$ cat config.mk
export PLATFORM = asap7
export DESIGN_NAME = multu_hilo_unit_flat
export DESIGN_NICKNAME = d
export VERILOG_FILES = /design/src/rtl/multu_hilo_if.sv /design/src/rtl/multu_hilo_unit.sv /design/src/flat_wrapper.sv
export SDC_FILE = /design/constraint.sdc
export NUM_CORES = 1
export LEC_CHECK = 0
export BUFFER_PORTS_ARGS = -buffer_cell BUFx2_ASAP7_75t_R
export CAP_MARGIN = 25
export CORE_MARGIN = 2
export CORE_UTILIZATION = 35
export CORNER = TC
export DETAILED_ROUTE_END_ITERATION = 6
export PLACE_DENSITY = 0.61
export SLEW_MARGIN = 20
export SYNTH_ARGS = -nofsm -noshare
export SYNTH_HDL_FRONTEND = slang
export SYNTH_SLANG_ARGS = --single-unit
$ cat constraint.sdc
# times in ps, capacitances in fF
create_clock -name clk -period 1492 [get_ports clk]
set_input_delay 149.2 -clock clk [delete_from_list [all_inputs] [get_ports clk]]
set_output_delay 149.2 -clock clk [all_outputs]
set_load 10 [all_outputs]
$ cat src/rtl/multu_hilo_if.sv
// Handshake and result bundle between the instruction decoder and the HI/LO multiplier.
// The decoder side is the master; the multiplier is the slave.
interface multu_hilo_if #(parameter int WIDTH = 32);
    logic             start;
    logic             readreq;
    logic [WIDTH-1:0] srca;
    logic [WIDTH-1:0] srcb;
    logic [WIDTH-1:0] hi;
    logic [WIDTH-1:0] lo;
    logic             busy;
    logic             done;
    logic             stall;

    modport master (
        output start, readreq, srca, srcb,
        input  hi, lo, busy, done, stall
    );

    modport slave (
        input  start, readreq, srca, srcb,
        output hi, lo, busy, done, stall
    );
endinterface

$ cat src/rtl/multu_hilo_unit.sv
// Iterative shift-add unsigned multiplier that owns the architectural HI/LO registers.
// One operand bit per cycle; results commit to hi/lo only when the last iteration retires.
module multu_hilo_unit #(
    parameter int WIDTH = 32
) (
    input  logic          clk,
    input  logic          reset,
    multu_hilo_if.slave   bus
);
    localparam int CW = (WIDTH > 1) ? $clog2(WIDTH) : 1;

    typedef enum logic {IDLE, RUN} state_t;

    state_t           state;
    logic [WIDTH-1:0] mcand;
    logic [WIDTH-1:0] mplr;
    logic [WIDTH:0]   acc;
    logic [CW-1:0]    count;
    logic [WIDTH-1:0] hi_q;
    logic [WIDTH-1:0] lo_q;
    logic             busy_q;
    logic             done_q;

    logic [WIDTH:0]   sum;
    logic [2*WIDTH:0] shifted;
    logic             last;

    // acc's carry bit is always cleared by the shift, so adding the full acc equals adding its low half.
    always_comb begin
        sum     = acc + {1'b0, (mplr[0] ? mcand : {WIDTH{1'b0}})};
        shifted = {sum, mplr} >> 1;
        last    = (count == CW'(WIDTH - 1));
    end

    always_ff @(posedge clk) begin
        if (reset) begin
            state  <= IDLE;
            mcand  <= '0;
            mplr   <= '0;
            acc    <= '0;
            count  <= '0;
            hi_q   <= '0;
            lo_q   <= '0;
            busy_q <= 1'b0;
            done_q <= 1'b0;
        end else begin
            done_q <= 1'b0;
            unique case (state)
                IDLE: begin
                    if (bus.start) begin
                        mcand  <= bus.srca;
                        mplr   <= bus.srcb;
                        acc    <= '0;
                        count  <= '0;
                        busy_q <= 1'b1;
                        state  <= RUN;
                    end
                end
                RUN: begin
                    acc   <= shifted[2*WIDTH:WIDTH];
                    mplr  <= shifted[WIDTH-1:0];
                    count <= count + 1'b1;
                    if (last) begin
                        hi_q   <= shifted[2*WIDTH-1:WIDTH];
                        lo_q   <= shifted[WIDTH-1:0];
                        busy_q <= 1'b0;
                        done_q <= 1'b1;
                        state  <= IDLE;
                    end
                end
            endcase
        end
    end

    assign bus.hi    = hi_q;
    assign bus.lo    = lo_q;
    assign bus.busy  = busy_q;
    assign bus.done  = done_q;
    assign bus.stall = busy_q & (bus.start | bus.readreq);
endmodule

$ cat src/flat_wrapper.sv
// flat-port wrapper written by rule: the top's interface ports become plain ports
module multu_hilo_unit_flat 
#(
    parameter int WIDTH = 32
)
  (clk, reset, bus_start, bus_readreq, bus_srca, bus_srcb, bus_hi, bus_lo, bus_busy, bus_done, bus_stall);
  multu_hilo_if #(.WIDTH(WIDTH)) bus_i ();
  input  logic clk;
  input  logic reset;
  input wire logic [$bits(bus_i.start)-1:0] bus_start;
  input wire logic [$bits(bus_i.readreq)-1:0] bus_readreq;
  input wire logic [$bits(bus_i.srca)-1:0] bus_srca;
  input wire logic [$bits(bus_i.srcb)-1:0] bus_srcb;
  output wire logic [$bits(bus_i.hi)-1:0] bus_hi;
  output wire logic [$bits(bus_i.lo)-1:0] bus_lo;
  output wire logic [$bits(bus_i.busy)-1:0] bus_busy;
  output wire logic [$bits(bus_i.done)-1:0] bus_done;
  output wire logic [$bits(bus_i.stall)-1:0] bus_stall;
  assign bus_i.start = bus_start;
  assign bus_i.readreq = bus_readreq;
  assign bus_i.srca = bus_srca;
  assign bus_i.srcb = bus_srcb;
  assign bus_hi = bus_i.hi;
  assign bus_lo = bus_i.lo;
  assign bus_busy = bus_i.busy;
  assign bus_done = bus_i.done;
  assign bus_stall = bus_i.stall;
  multu_hilo_unit #(.WIDTH(WIDTH)) u_core (.clk(clk), .reset(reset), .bus(bus_i));
endmodule
Word level (Yosys, flattened, before mapping)

Index checks and enable logic that the tools add are counted.

$add $sub $neg: 2
Reduce and logical (&&, ||, !) cells: 4
Equality and inequality tests: 3
Mux-type cells: 14
Bitwise operators: 3

Operator list:

| kind                | number |
|---|---|
| $pmux 33 s2         | 1 |
| $mux 32             | 2 |
| $pmux 32 s2         | 1 |
| $add 33x32->33      | 1 |
| $mux 33             | 1 |
| $pmux 5 s2          | 1 |
| $reduce_and 2->1    | 3 |
| $add 5x1->5 const B | 1 |
| $eq 5x5->1 const B  | 1 |
| $mux 1              | 5 |
| $mux 5              | 1 |
| $ne 2x2->1 const B  | 2 |
| $pmux 1 s2          | 2 |
| $reduce_or 2->1     | 1 |
| $and 1x1->1         | 1 |
| $not 1->1           | 1 |
| $or 1x1->1          | 1 |

Output and inout port bits: 67
Register bits: 169

Longest topological paths before layout

Gate-level depths: netlist of run 1.

Depth in word-level cells: 3
Depth in mapped cells: 17
Depth with buffers taken out: 11

Worst setup path before layout of run 1

No wires, ideal clock.

Kind: reg-to-reg
From: reg u_core.mplr[0]
To: reg u_core.acc[31]
Stages on the path, launching flop included: 18
Data required time: 1,471.6 ps
Slack: 888.6 ps
Clock period less this slack: 603.4 ps
Arrival: 583.0 ps
Setup time: 20.4 ps
Cells stage by stage: DFFHQNx1 BUFx6f BUFx2 BUFx2 BUFx2 BUFx2 OR3x1 BUFx2 FAx1 INVx1 OA21x2 OR3x1 AO33x2 AO211x2 AO32x1 OA21x2 OA211x2 OAI22x1

Cells in the longest elaborated chain, start to end: 3

RTL lines:

| item                   | RTL line              | RTL |
|---|---|---|
| from (decl)            | multu_hilo_unit.sv:16 | `logic [WIDTH-1:0] mplr;` |
| from (signal assigned) | multu_hilo_unit.sv:52 | `mplr <= bus.srcb;` |
| from (signal assigned) | multu_hilo_unit.sv:61 | `mplr <= shifted[WIDTH-1:0];` |
| $mux 32                | multu_hilo_unit.sv:30 | `sum = acc + {1'b0, (mplr[0] ? mcand : {WIDTH{1'b0}})};` |
| $add 33x32->33         | multu_hilo_unit.sv:30 |  |
| $pmux 33 s2            | multu_hilo_unit.sv:48 | `unique case (state)` |
| to (signal assigned)   | multu_hilo_unit.sv:60 | `acc <= shifted[2*WIDTH:WIDTH];` |
| to (decl)              | multu_hilo_unit.sv:17 | `logic [WIDTH:0] acc;` |

No other way between the ends.
A chain may end at the register's enable or synchronous reset.

Worst setup path after layout of run 1

From: reg u_core.mplr[0]
To: reg u_core.hi_q[26], in the netlist u_core.bus.hi[26]

Cells in the longest elaborated chain, start to end: 2

RTL lines:

| item                 | RTL line              | RTL |
|---|---|---|
| $mux 32              | multu_hilo_unit.sv:30 |  |
| $add 33x32->33       | multu_hilo_unit.sv:30 |  |
| to (signal assigned) | multu_hilo_unit.sv:64 | `hi_q <= shifted[2*WIDTH-1:WIDTH];` |
| to (decl)            | multu_hilo_unit.sv:19 | `logic [WIDTH-1:0] hi_q;` |

No other way between the ends.

==> key figures, run 1 <==
Die
  – CORE AREA: 434 sq um
  – Die Ht: 25.0 um
  – Die area: 624 sq um
  – I/O pins: 135
  – Number of placement rows: 77
  – Chip width: 25.0 um
  – Initial Util: 35.5%

CTS
  – Clock Path Buffers: 2
  – Post-CTS sizing: 0
  – CTS tree: done
  – Clk slew on worst S/H paths: 19 ps
  – Hold buffers post-CTS: 0
  – Clock Sinks: 168
  – Post-CTS setup buffer count: 0
  – Worst-Skew Late Latency: 92 ps
  – Max H-tree Level: 4
  – Num CTS Buffers: 17
  – Root Buffer: BUFx4

Timing
  – Worst Tran Pin Value: 246 ps
  – Final Max Tran Viols: 0
  – Final worst setup slack: 830 ps
  – RSZ-0062 raised after global routing: no
  – Final hold viol count: 0
  – Post-route clock skew: 9.35 ps
  – Post-layout min period: 662 ps
  – Setup TNS: 0 ps
  – Max_slew headroom: 23.1%
  – FMAX: 1.51 GHz
  – Tcrit/Tclk final: 44.4%
  – Setup Viol. Count Final: 0

Synthesis
  – Post-synthesis sequential area ratio: 31.8%
  – Syn. warnings: 1
  – Count leader, synth: DFFHQNx1
  – Main flop type after synthesis: DFFHQNx1
  – Yosys cell types: 42
  – Net Count, Synth: 1272
  – Yosys top cell area share: 31.8%
  – Cell count after synthesis: 1203
  – Yosys reg bits: 168
  – Commonest cells in the netlist: 168 x DFFHQNx1, 124 x INVx1, 96 x BUFx2, 96 x NAND2x1, 73 x OA211x2
  – Syn_area_per_cell: 0.128 sq um
  – Ys async rst share: 0%
  – Synth area leaders: DFFHQNx1 32%, XNOR2x2 7.1%, OAI22x1 6.2%, OA211x2 5.5%, NAND2x1 5.4%
  – Post-Syn Area: 154 sq um
  – Synth area leader: DFFHQNx1

Min path
  – Hold path startpoint: u_core.bus.hi[2]$_SDFFE_PP0P_
  – Min-delay worst type: reg2reg

Routing
  – Remaining antenna violation count: 0
  – Initial DRC count: 247
  – M4 wire len: 351 um
  – WL final: 3.70 mm
  – Wire per inst: 2.60 um
  – M2 wire length: 1.52 mm
  – Vias: 11.2k
  – DR WL M3: 1.73 mm
  – TritonRoute pass-1 iters: 4
  – DR DRC count: 0
  – Drt via density: 7.84

Placed design
  – PortBufs: 134
  – Instance area after placement: 161 sq um
  – Place WS: 835 ps
  – GPL Wtd Cong: 0.580
  – Hpwl dp: 2.67 mm

Setup path
  – Crit path launch type: flop
  – CP Capture Type: flop
  – Crit path kind: reg2reg
  – Critical Path Source: u_core.mplr[0]$_SDFFE_PP0P_
  – Max FO, Critical Path: 78
  – CP arrival: 731 ps
  – Worst r2r src: u_core.mplr[0]$_SDFFE_PP0P_
  – Flop-to-flop setup slack: 830 ps
  – WP data required: 1561 ps

Final layout
  – Number of fill cells: 2085
  – Footprint of the multi-input gates: 91.6 sq um
  – Layout Nets: 1326
  – Diode count: 0
  – Post-route cell area: 168 sq um
  – FF/Latch Area: 49.0 sq um
  – Layout Utilization: 38.6%
  – Area Growth Syn to Fin: 8.69%
  – Share of layout cells above drive strength 1: 37.6%

GRT
  – First-pass GRT wire length: 5.61 mm
  – Largest net degree at the start of global routing: 79
  – Gr usage total: 7.07%
  – Number of global-route vias before repair: 10.0k
  – Total grt overflow: 0

Power
  – Pwr per Cell Area: 1870 nW/um^2
  – Pleak: 0.151 uW
  – Worst vdd ir: 0.000756 V

Flow run
  – MaxCap Viol Count: 0

Outcome
  – Status: finished, final reports clean
final timing paths:
path,endpoint,depth (start not counted)
worst max register to register,u_core.bus.hi[26]$_SDFFE_PP0P_,10
worst min-delay path,u_core.bus.hi[2]$_SDFFE_PP0P_,1
worst max-delay path,u_core.bus.hi[26]$_SDFFE_PP0P_,10
worst min register to register,u_core.bus.hi[2]$_SDFFE_PP0P_,1
critical path: stages (launching register included):
cell,delay [ps]
DFFHQNx3,124
BUFx3,95
INVx1,117
AND5x1,61
AOI211x1,15
OA33x2,52
OA21x2,36
OR4x1,39
OA211x2,38
XOR2x2,32
OAI22x1,15
power by group:
part,internal (uW),switching (uW),total [uW]
registers,139,10.1,149
clock network,67.2,58.0,125
logic,17.8,20.3,38.2
total,224,88.5,313
logic make-up after synthesis:
| group | count (synthesis) | synth area share (%) |
|---|---|---|
| AO/OA/AOI/OAI | 345 | 28.2 |
| XOR/XNOR | 76 | 7.92 |
| adder cells (fa/ha/maj) | 22 | 1.92 |
| buffers and inverters | 232 | 8.81 |
| flip-flops | 168 | 31.8 |
| AND/OR/NAND/NOR | 360 | 21.4 |
layer usage:
layer	global-route usage, %	part of all wire, %	vias up
M5	1.81	2.7	0
M2	16.3	41	6174
M1	-	-	4331
M6	0	0	0
M4	2.85	9.5	92
M7	0	0	-
M3	13.6	47	566
state kept, by name (all words and copies together) (netlist names):
signal           flops
u_core.bus.lo       32
u_core.state         1
u_core.bus.hi       32
u_core.mcand        32
u_core.acc          32
u_core.mplr         32
u_core.bus.busy      1
u_core.bus.done      1
u_core.count         5
cell usage in the layout, fill, tap and decap left out, types with 4 or more instances in the layout:
cell      synthesis  layout
NAND2x1          96      96
AO21x1           47      47
OAI21x1           9       9
AO22x1            4       4
OA211x2          73      73
NOR3x1            4       4
AO221x1           6       6
AOI211x1         35      35
INVx1           124     123
DFFHQNx1        168     166
OAI22x1          66      66
OA21x2           45      45
OR2x2            45      45
XOR2x2            6       6
XNOR2x2          68      68
NOR2x1           58      58
OR4x1            23      23
AND2x2           18      18
AOI21x1          26      26
AO33x2            7       7
AND3x1           23      23
BUFx2            96     135
OR3x1            60      60
OR5x1            15      15
OA22x2            8       8
AO32x1            9       9
AND4x1           13      13
BUFx10            0      19
MAJx2            21      21
BUFx3            10       9
final cells by class:
cell class / count / area share, %
clock buffers: 22 / 2.68
repair buffers: 143 / 6.30
inverters: 124 / 3.25
flip-flops and latches: 168 / 29.3
well taps: 154 / 2.68
clock inverters: 10 / 1.17
multi-input cells: 803 / 54.7
metrics by stage:
step / power, uW / hold slack [ps] / cells
5_1_grt: 321 / 53.8 / 1424
6_report: 313 / 52.1 / 1424
3_5_place_dp: 192 / 52.5 / 1392
3_3_place_gp: 192 / 52.3 / 1392
2_1_floorplan: 187 / 50.7 / 1203
4_1_cts: 315 / 51.5 / 1424
Note: power is estimated with default switching activity, not from simulation.
==> run 2, diff against run 1 <==
--- a/config.mk
+++ b/config.mk
@@ -11,7 +11,7 @@
 export CORE_UTILIZATION = 35
 export CORNER = TC
 export DETAILED_ROUTE_END_ITERATION = 6
-export PLACE_DENSITY = 0.61
+export PLACE_DENSITY = 0.63
 export SLEW_MARGIN = 20
 export SYNTH_ARGS = -nofsm -noshare
 export SYNTH_HDL_FRONTEND = slang
==> constraint.sdc (replaced) <==
# times in ps, capacitances in fF
create_clock -name clk -period 563 [get_ports clk]
set_input_delay 56.3 -clock clk [delete_from_list [all_inputs] [get_ports clk]]
set_output_delay 56.3 -clock clk [all_outputs]
set_load 10 [all_outputs]
==> key figures, run 2 (synthesis results as in run 1) <==
Timing
  – FMAX: 2.08 GHz (+38%)
  – Worst Tran Pin Value: 223 ps (-22.9 ps)
  – Final Max Tran Viols: 0 (unchanged)
  – Setup TNS: 0 ps (unchanged)
  – Max_slew headroom: 30.2% (+7.2 points)
  – Post-layout min period: 480 ps (-182 ps)
  – Tcrit/Tclk final: 85.3% (+41 points)
  – Setup Viol. Count Final: 0 (unchanged)
  – Final worst setup slack: 82.7 ps (-747 ps)
  – Final hold viol count: 0 (unchanged)
  – Post-route clock skew: 6.59 ps (-2.76 ps)
  – RSZ-0062 raised after global routing: no

Power
  – Pleak: 0.155 uW (+2.8%)
  – Worst vdd ir: 0.00228 V (+200%)
  – Pwr per Cell Area: 4750 nW/um^2 (+150%)

GRT
  – M2 Track Usage GR: 16.4% (+0.18 points)
  – Largest net degree at the start of global routing: 118 (+49%)
  – Total grt overflow: 0 (unchanged)
  – Most Crowded Layer GR: M2
  – Grt M4 use: 3.23% (+0.38 points)
  – Gr usage total: 7.26% (+0.18 points)
  – First-pass GRT wire length: 5.71 mm (+1.7%)
  – M3 Track Usage GR: 13.7% (+0.12 points)
  – Number of global-route vias before repair: 10.4k (+3.6%)

CTS
  – Root Buffer: BUFx4
  – Post-CTS sizing: 0 (unchanged)
  – Clock Path Buffers: 2 (unchanged)
  – Clk slew on worst S/H paths: 19 ps (about the same)
  – Worst-Skew Late Latency: 93 ps (about the same)
  – Num CTS Buffers: 17 (unchanged)
  – CTS tree: done
  – Max H-tree Level: 4 (unchanged)
  – Clock Sinks: 168 (unchanged)

Die
  – Die area: 624 sq um (unchanged)
  – Chip width: 25.0 um (unchanged)
  – Initial Util: 35.5% (unchanged)
  – Number of placement rows: 77 (unchanged)
  – CORE AREA: 434 sq um (unchanged)
  – I/O pins: 135 (unchanged)
  – Die Ht: 25.0 um (unchanged)

Setup path
  – WP data required: 634 ps (-926 ps)
  – Crit path largest cell delay: 71 ps (-54 ps)
  – Flop-to-flop setup slack: 83 ps (-747 ps)
  – Crit path launch type: flop
  – CP Capture Type: flop
  – CP max stage cell: DFFHQNx1
  – Crit path max-delay family: compound AO/OA/AOI/OAI gates
  – Capture point of the worst reg-to-reg path: u_core.acc[31]$_SDFFE_PP0P_
  – Buf+Inv Stages, Crit Path: 1 (-1)
  – Max FO, Critical Path: 5 (-94%)
  – CP arrival: 552 ps (-179 ps)
  – CP Cell Sequence: OR3x1 > FAx1 > INVx1 > OA21x2 > OR3x1 > AO33x2 > AO211x2 > AO32x1 > OA21x2 > OA211x2 > OAI22x1
  – Reg2Reg Depth: 11 (+1)
  – Worst r2r src: u_core.mcand[0]$_SDFFE_PP0P_
  – Crit path kind: reg2reg

Final layout
  – Share of layout cells above drive strength 1: 40.5% (+2.9 points)
  – Most common cell after layout, fill and taps aside: BUFx2
  – Fin cells: 1485 (+4.3%)
  – Most frequent cells in the layout: 192 x BUFx2, 166 x DFFHQNx1, 123 x INVx1
  – Area Growth Syn to Fin: 12.1%
  – Layout Nets: 1388 (+4.7%)
  – Diode count: 0 (unchanged)
  – Number of fill cells: 2096 (+0.53%)

Min path
  – Hold Path Stages: 4 (+3)
  – Min-delay worst type: in2reg
  – Hold path startpoint: bus_srcb[28]
  – Worst hold endpoint: u_core.mplr[28]$_SDFFE_PP0P_

Placed design
  – Place WS: 90.0 ps (-745 ps)
  – PortBufs: 134 (unchanged)
  – Hpwl dp: 2.65 mm (-0.56%)
  – Dpl cells: 1396 (+0.29%)
  – GPL Wtd Cong: 0.571 (-1.6%)

Routing
  – Drt via density: 7.71 (-1.7%)
  – Vias: 11.4k (+2.5%)
  – Wire per inst: 2.54 um (-2.2%)
  – Initial DRC count: 254 (+2.8%)
  – Remaining antenna violation count: 0 (unchanged)
  – TritonRoute pass-1 iters: 4 (unchanged)
  – DR DRC count: 0 (unchanged)
  – WL final: 3.78 mm (+2.0%)

Outcome
  – Status: finished, final reports clean

Flow run
  – MaxCap Viol Count: 0 (unchanged)
## run 2: cell types whose count changed in the layout (fill, tap and decap cells not counted), sizes merged
| cell | change |
|---|---|
| BUF | +57 |
| CKINVDC | +5 |
| INV | -1 |
## run 2: area by class of cell
cell class / instances / area, sq um / area share (%)
sequential: 168 / 49.0 / 28.4
clock buffer: 17 / 3.37 / 1.95
clock inverter: 14 / 3.54 / 2.05
inverter: 124 / 5.44 / 3.15
timing repair buffer: 205 / 15.3 / 8.86
tap: 154 / 4.49 / 2.60
multi-input combinational: 803 / 91.6 / 53.0
## run 2: worst register-to-register path: cells and delay by family (launching register included)
kind / cells / stage delay [ps]
AO/OA/AOI/OAI: 7 / 244
AND/OR/NAND/NOR: 2 / 82
flip-flops: 1 / 71
adder cells (fa/ha/maj): 1 / 39
buffers and inverters: 1 / 25
## run 2: what timing repair did
item                      in CTS  in global routing
hold buffers                  53                  5
setup buffers                  0                  0
hold endpoints to repair      53                  5
## run 2: how the worst max path moves through the flow
stage	start	endpoint	slack (ps)	cells past startpoint
after global routing	u_core.mcand[0]$_SDFFE_PP0P_	u_core.acc[31]$_SDFFE_PP0P_	69	11
after CTS	u_core.mcand[0]$_SDFFE_PP0P_	u_core.acc[31]$_SDFFE_PP0P_	83	11
final	u_core.mcand[0]$_SDFFE_PP0P_	u_core.acc[31]$_SDFFE_PP0P_	83	11
after detailed placement	u_core.mplr[0]$_SDFFE_PP0P_	u_core.bus.hi[25]$_SDFFE_PP0P_	90	11
after global placement	u_core.mplr[0]$_SDFFE_PP0P_	u_core.bus.hi[25]$_SDFFE_PP0P_	96	11
after floorplan	u_core.mplr[0]$_SDFFE_PP0P_	u_core.acc[31]$_SDFFE_PP0P_	2	17
## run 2: layer usage
| metal | routed length [um] | vias up |
|---|---|---|
| M5 | 128 | 0 |
| M3 | 1750 | 588 |
| M6 | 0 | 0 |
| M1 | - | 4453 |
| M7 | 0 | - |
| M2 | 1520 | 6292 |
| M4 | 384 | 111 |
## run 2: metrics by stage
stage / instance area (sq um) / power [uW] / hold slack (ps) / util [%]
3_5_place_dp: 162 / 511 / 52.5 / 37.2
2_1_floorplan: 154 / 497 / 50.7 / -
6_report: 173 / 821 / 7.45 / 39.8
5_1_grt: 173 / 844 / -0.957 / 39.8
4_1_cts: 172 / 825 / 0.106 / 39.7
3_3_place_gp: 162 / 510 / 52.1 / 37.2
## run 2: power breakdown
group / internal, uW / switching (uW)
Combinational: 53.0 / 58.5
Sequential: 369 / 24.4
Clock: 145 / 171
Total: 567 / 254
==> run 3, diff against run 2 <==
--- a/config.mk
+++ b/config.mk
@@ -8,10 +8,10 @@
 export BUFFER_PORTS_ARGS = -buffer_cell BUFx2_ASAP7_75t_R
 export CAP_MARGIN = 25
 export CORE_MARGIN = 2
-export CORE_UTILIZATION = 35
+export CORE_UTILIZATION = 50
 export CORNER = TC
 export DETAILED_ROUTE_END_ITERATION = 6
-export PLACE_DENSITY = 0.63
+export PLACE_DENSITY = 0.81
 export SLEW_MARGIN = 20
 export SYNTH_ARGS = -nofsm -noshare
 export SYNTH_HDL_FRONTEND = slang
==> key figures, run 3 (synthesis results as in run 1) <==
Setup path
  – CP Cell Sequence: OR3x1 > FAx1 > INVx1 > OA21x2 > OR3x1 > AO33x2 > AO211x2 > AO32x1 > OA21x2 > OA211x2 > OAI22x1
  – Crit path launch type: flop
  – Flop-to-flop setup slack: 73 ps (-10 ps)
  – Crit path kind: reg2reg
  – CP arrival: 557 ps (+6 ps)
  – Crit path max-delay family: compound AO/OA/AOI/OAI gates
  – CP Capture Type: flop
  – Max FO, Critical Path: 6 (+1)
  – WP data required: 630 ps (-4 ps)
  – Crit path largest cell delay: 81 ps (+10 ps)
  – CP max stage cell: DFFHQNx3
  – Buf+Inv Stages, Crit Path: 1 (unchanged)

Final layout
  – Share of layout cells above drive strength 1: 39.4% (-1.1 points)
  – Area Growth Syn to Fin: 11.1%
  – Layout Nets: 1362 (-1.9%)
  – Number of fill cells: 1514 (-28%)
  – Layout Utilization: 56.7% (+17 points)
  – Diode count: 0 (unchanged)
  – Most frequent cells in the layout: 166 x BUFx2, 166 x DFFHQNx1, 123 x INVx1
  – Fin cells: 1434 (-3.4%)

Timing
  – Final Max Tran Viols: 0 (unchanged)
  – Final hold viol count: 0 (unchanged)
  – Post-layout min period: 490 ps (+9.68 ps)
  – Tcrit/Tclk final: 87.0% (+1.7 points)
  – Max_slew headroom: 30.9% (+0.71 points)
  – Setup TNS: 0 ps (unchanged)
  – Worst Tran Pin Value: 221 ps (-2.28 ps)
  – Post-route clock skew: 7.99 ps (+1.40 ps)
  – RSZ-0062 raised after global routing: no
  – FMAX: 2.04 GHz (-2.0%)
  – Final worst setup slack: 73.0 ps (-9.68 ps)
  – Setup Viol. Count Final: 0 (unchanged)

Die
  – Chip width: 21.6 um (-14%)
  – Die Ht: 21.6 um (-14%)
  – Die area: 465 sq um (-26%)
  – Number of placement rows: 64 (-17%)
  – Initial Util: 51.0% (+16 points)
  – I/O pins: 135 (unchanged)
  – CORE AREA: 302 sq um (-30%)

Placed design
  – Hpwl dp: 2.43 mm (-8.5%)
  – Dpl cells: 1370 (-1.9%)
  – Place WS: 85.5 ps (-4.52 ps)
  – PortBufs: 134 (unchanged)
  – GPL Wtd Cong: 0.592 (+3.6%)

Routing
  – Drt via density: 7.94 (+3.0%)
  – TritonRoute pass-1 iters: 4 (unchanged)
  – Vias: 11.4k (-0.52%)
  – Wire per inst: 2.40 um (-5.5%)
  – Initial DRC count: 450 (+77%)
  – DR DRC count: 0 (unchanged)
  – Remaining antenna violation count: 0 (unchanged)
  – WL final: 3.45 mm (-8.8%)

CTS
  – CTS tree: done
  – Clock Path Buffers: 2 (unchanged)
  – Num CTS Buffers: 17 (unchanged)
  – Max H-tree Level: 4 (unchanged)
  – Clk slew on worst S/H paths: 22 ps (+3 ps)
  – Root Buffer: BUFx4
  – Clock Sinks: 168 (unchanged)
  – Worst-Skew Late Latency: 90 ps (-4 ps)

Outcome
  – Status: finished, final reports clean

GRT
  – First-pass GRT wire length: 5.38 mm (-5.8%)
  – Total grt overflow: 0 (unchanged)
  – Largest net degree at the start of global routing: 83 (-30%)
  – Number of global-route vias before repair: 10.3k (-0.37%)
  – Gr usage total: 8.89% (+1.6 points)

Min path
  – Min-delay worst type: in2reg

Power
  – Pleak: 0.155 uW (-0.35%)
  – Worst vdd ir: 0.00196 V (-14%)
  – Pwr per Cell Area: 4950 nW/um^2 (+4.1%)

Flow run
  – MaxCap Viol Count: 0 (unchanged)
-- run 3: cell types whose count changed in the layout (fill, tap and decap cells not counted), sizes merged --
cell	before	now
CKINVDC	9	11
BUF	222	197
INV	129	127
-- run 3: timing repair --
action / CTS / global route
hold endpoints to repair: 31 / 1
hold buffers: 31 / 1
gates resized for setup: 0 / 0
setup buffers: 0 / 0
setup endpoints to repair: 0 / 0
-- run 3: metal layers --
layer / vias up / track usage (%) / wire length [um]
M4: 110 / 3.41 / 418
M2: 6146 / 20.2 / 1290
M3: 727 / 17.6 / 1640
M5: 0 / 2.05 / 104
M7: - / 0 / 0
M6: 0 / 0 / 0
M1: 4401 / - / -
-- run 3: cell type report --
type                       instances  area (sq um)  area share, %
sequential                       168          49.0           28.6
inverter                         124          5.44           3.17
timing repair buffer             179          13.4           7.83
clock inverter                    14          4.34           2.54
clock buffer                      18          3.81           2.22
multi-input combinational        803          91.6           53.5
tap                              128          3.73           2.18
-- run 3: per-stage QoR --
stage	hold slack, ps	total power, uW	area, sq um
after floorplan	50.7	497	154
after global placement	52.2	508	161
after detailed placement	52.1	509	161
after CTS	0.0445	850	171
after global routing	2.28	868	171
final	8.23	848	171
-- run 3: final timing paths --
kind                                      start                       endpoint  cells after the start
setup / recovery    u_core.mplr[0]$_SDFFE_PP0P_    u_core.acc[31]$_SDFFE_PP0P_                     11
hold / removal                     bus_srcb[18]   u_core.mplr[18]$_SDFFE_PP0P_                      4
setup reg to reg    u_core.mplr[0]$_SDFFE_PP0P_    u_core.acc[31]$_SDFFE_PP0P_                     11
hold reg to reg   u_core.bus.hi[4]$_SDFFE_PP0P_  u_core.bus.hi[4]$_SDFFE_PP0P_                      1
-- run 3: tightest hold or removal path: stages --
cell,delay (ps)
BUFx2,15
NAND2x1,10
OA211x2,23
AOI211x1,9
-- run 3: power by group --
part	total (uW)	internal, uW	switching (uW)
registers	393	368	24.7
logic	108	50.6	56.9
clock network	347	168	180
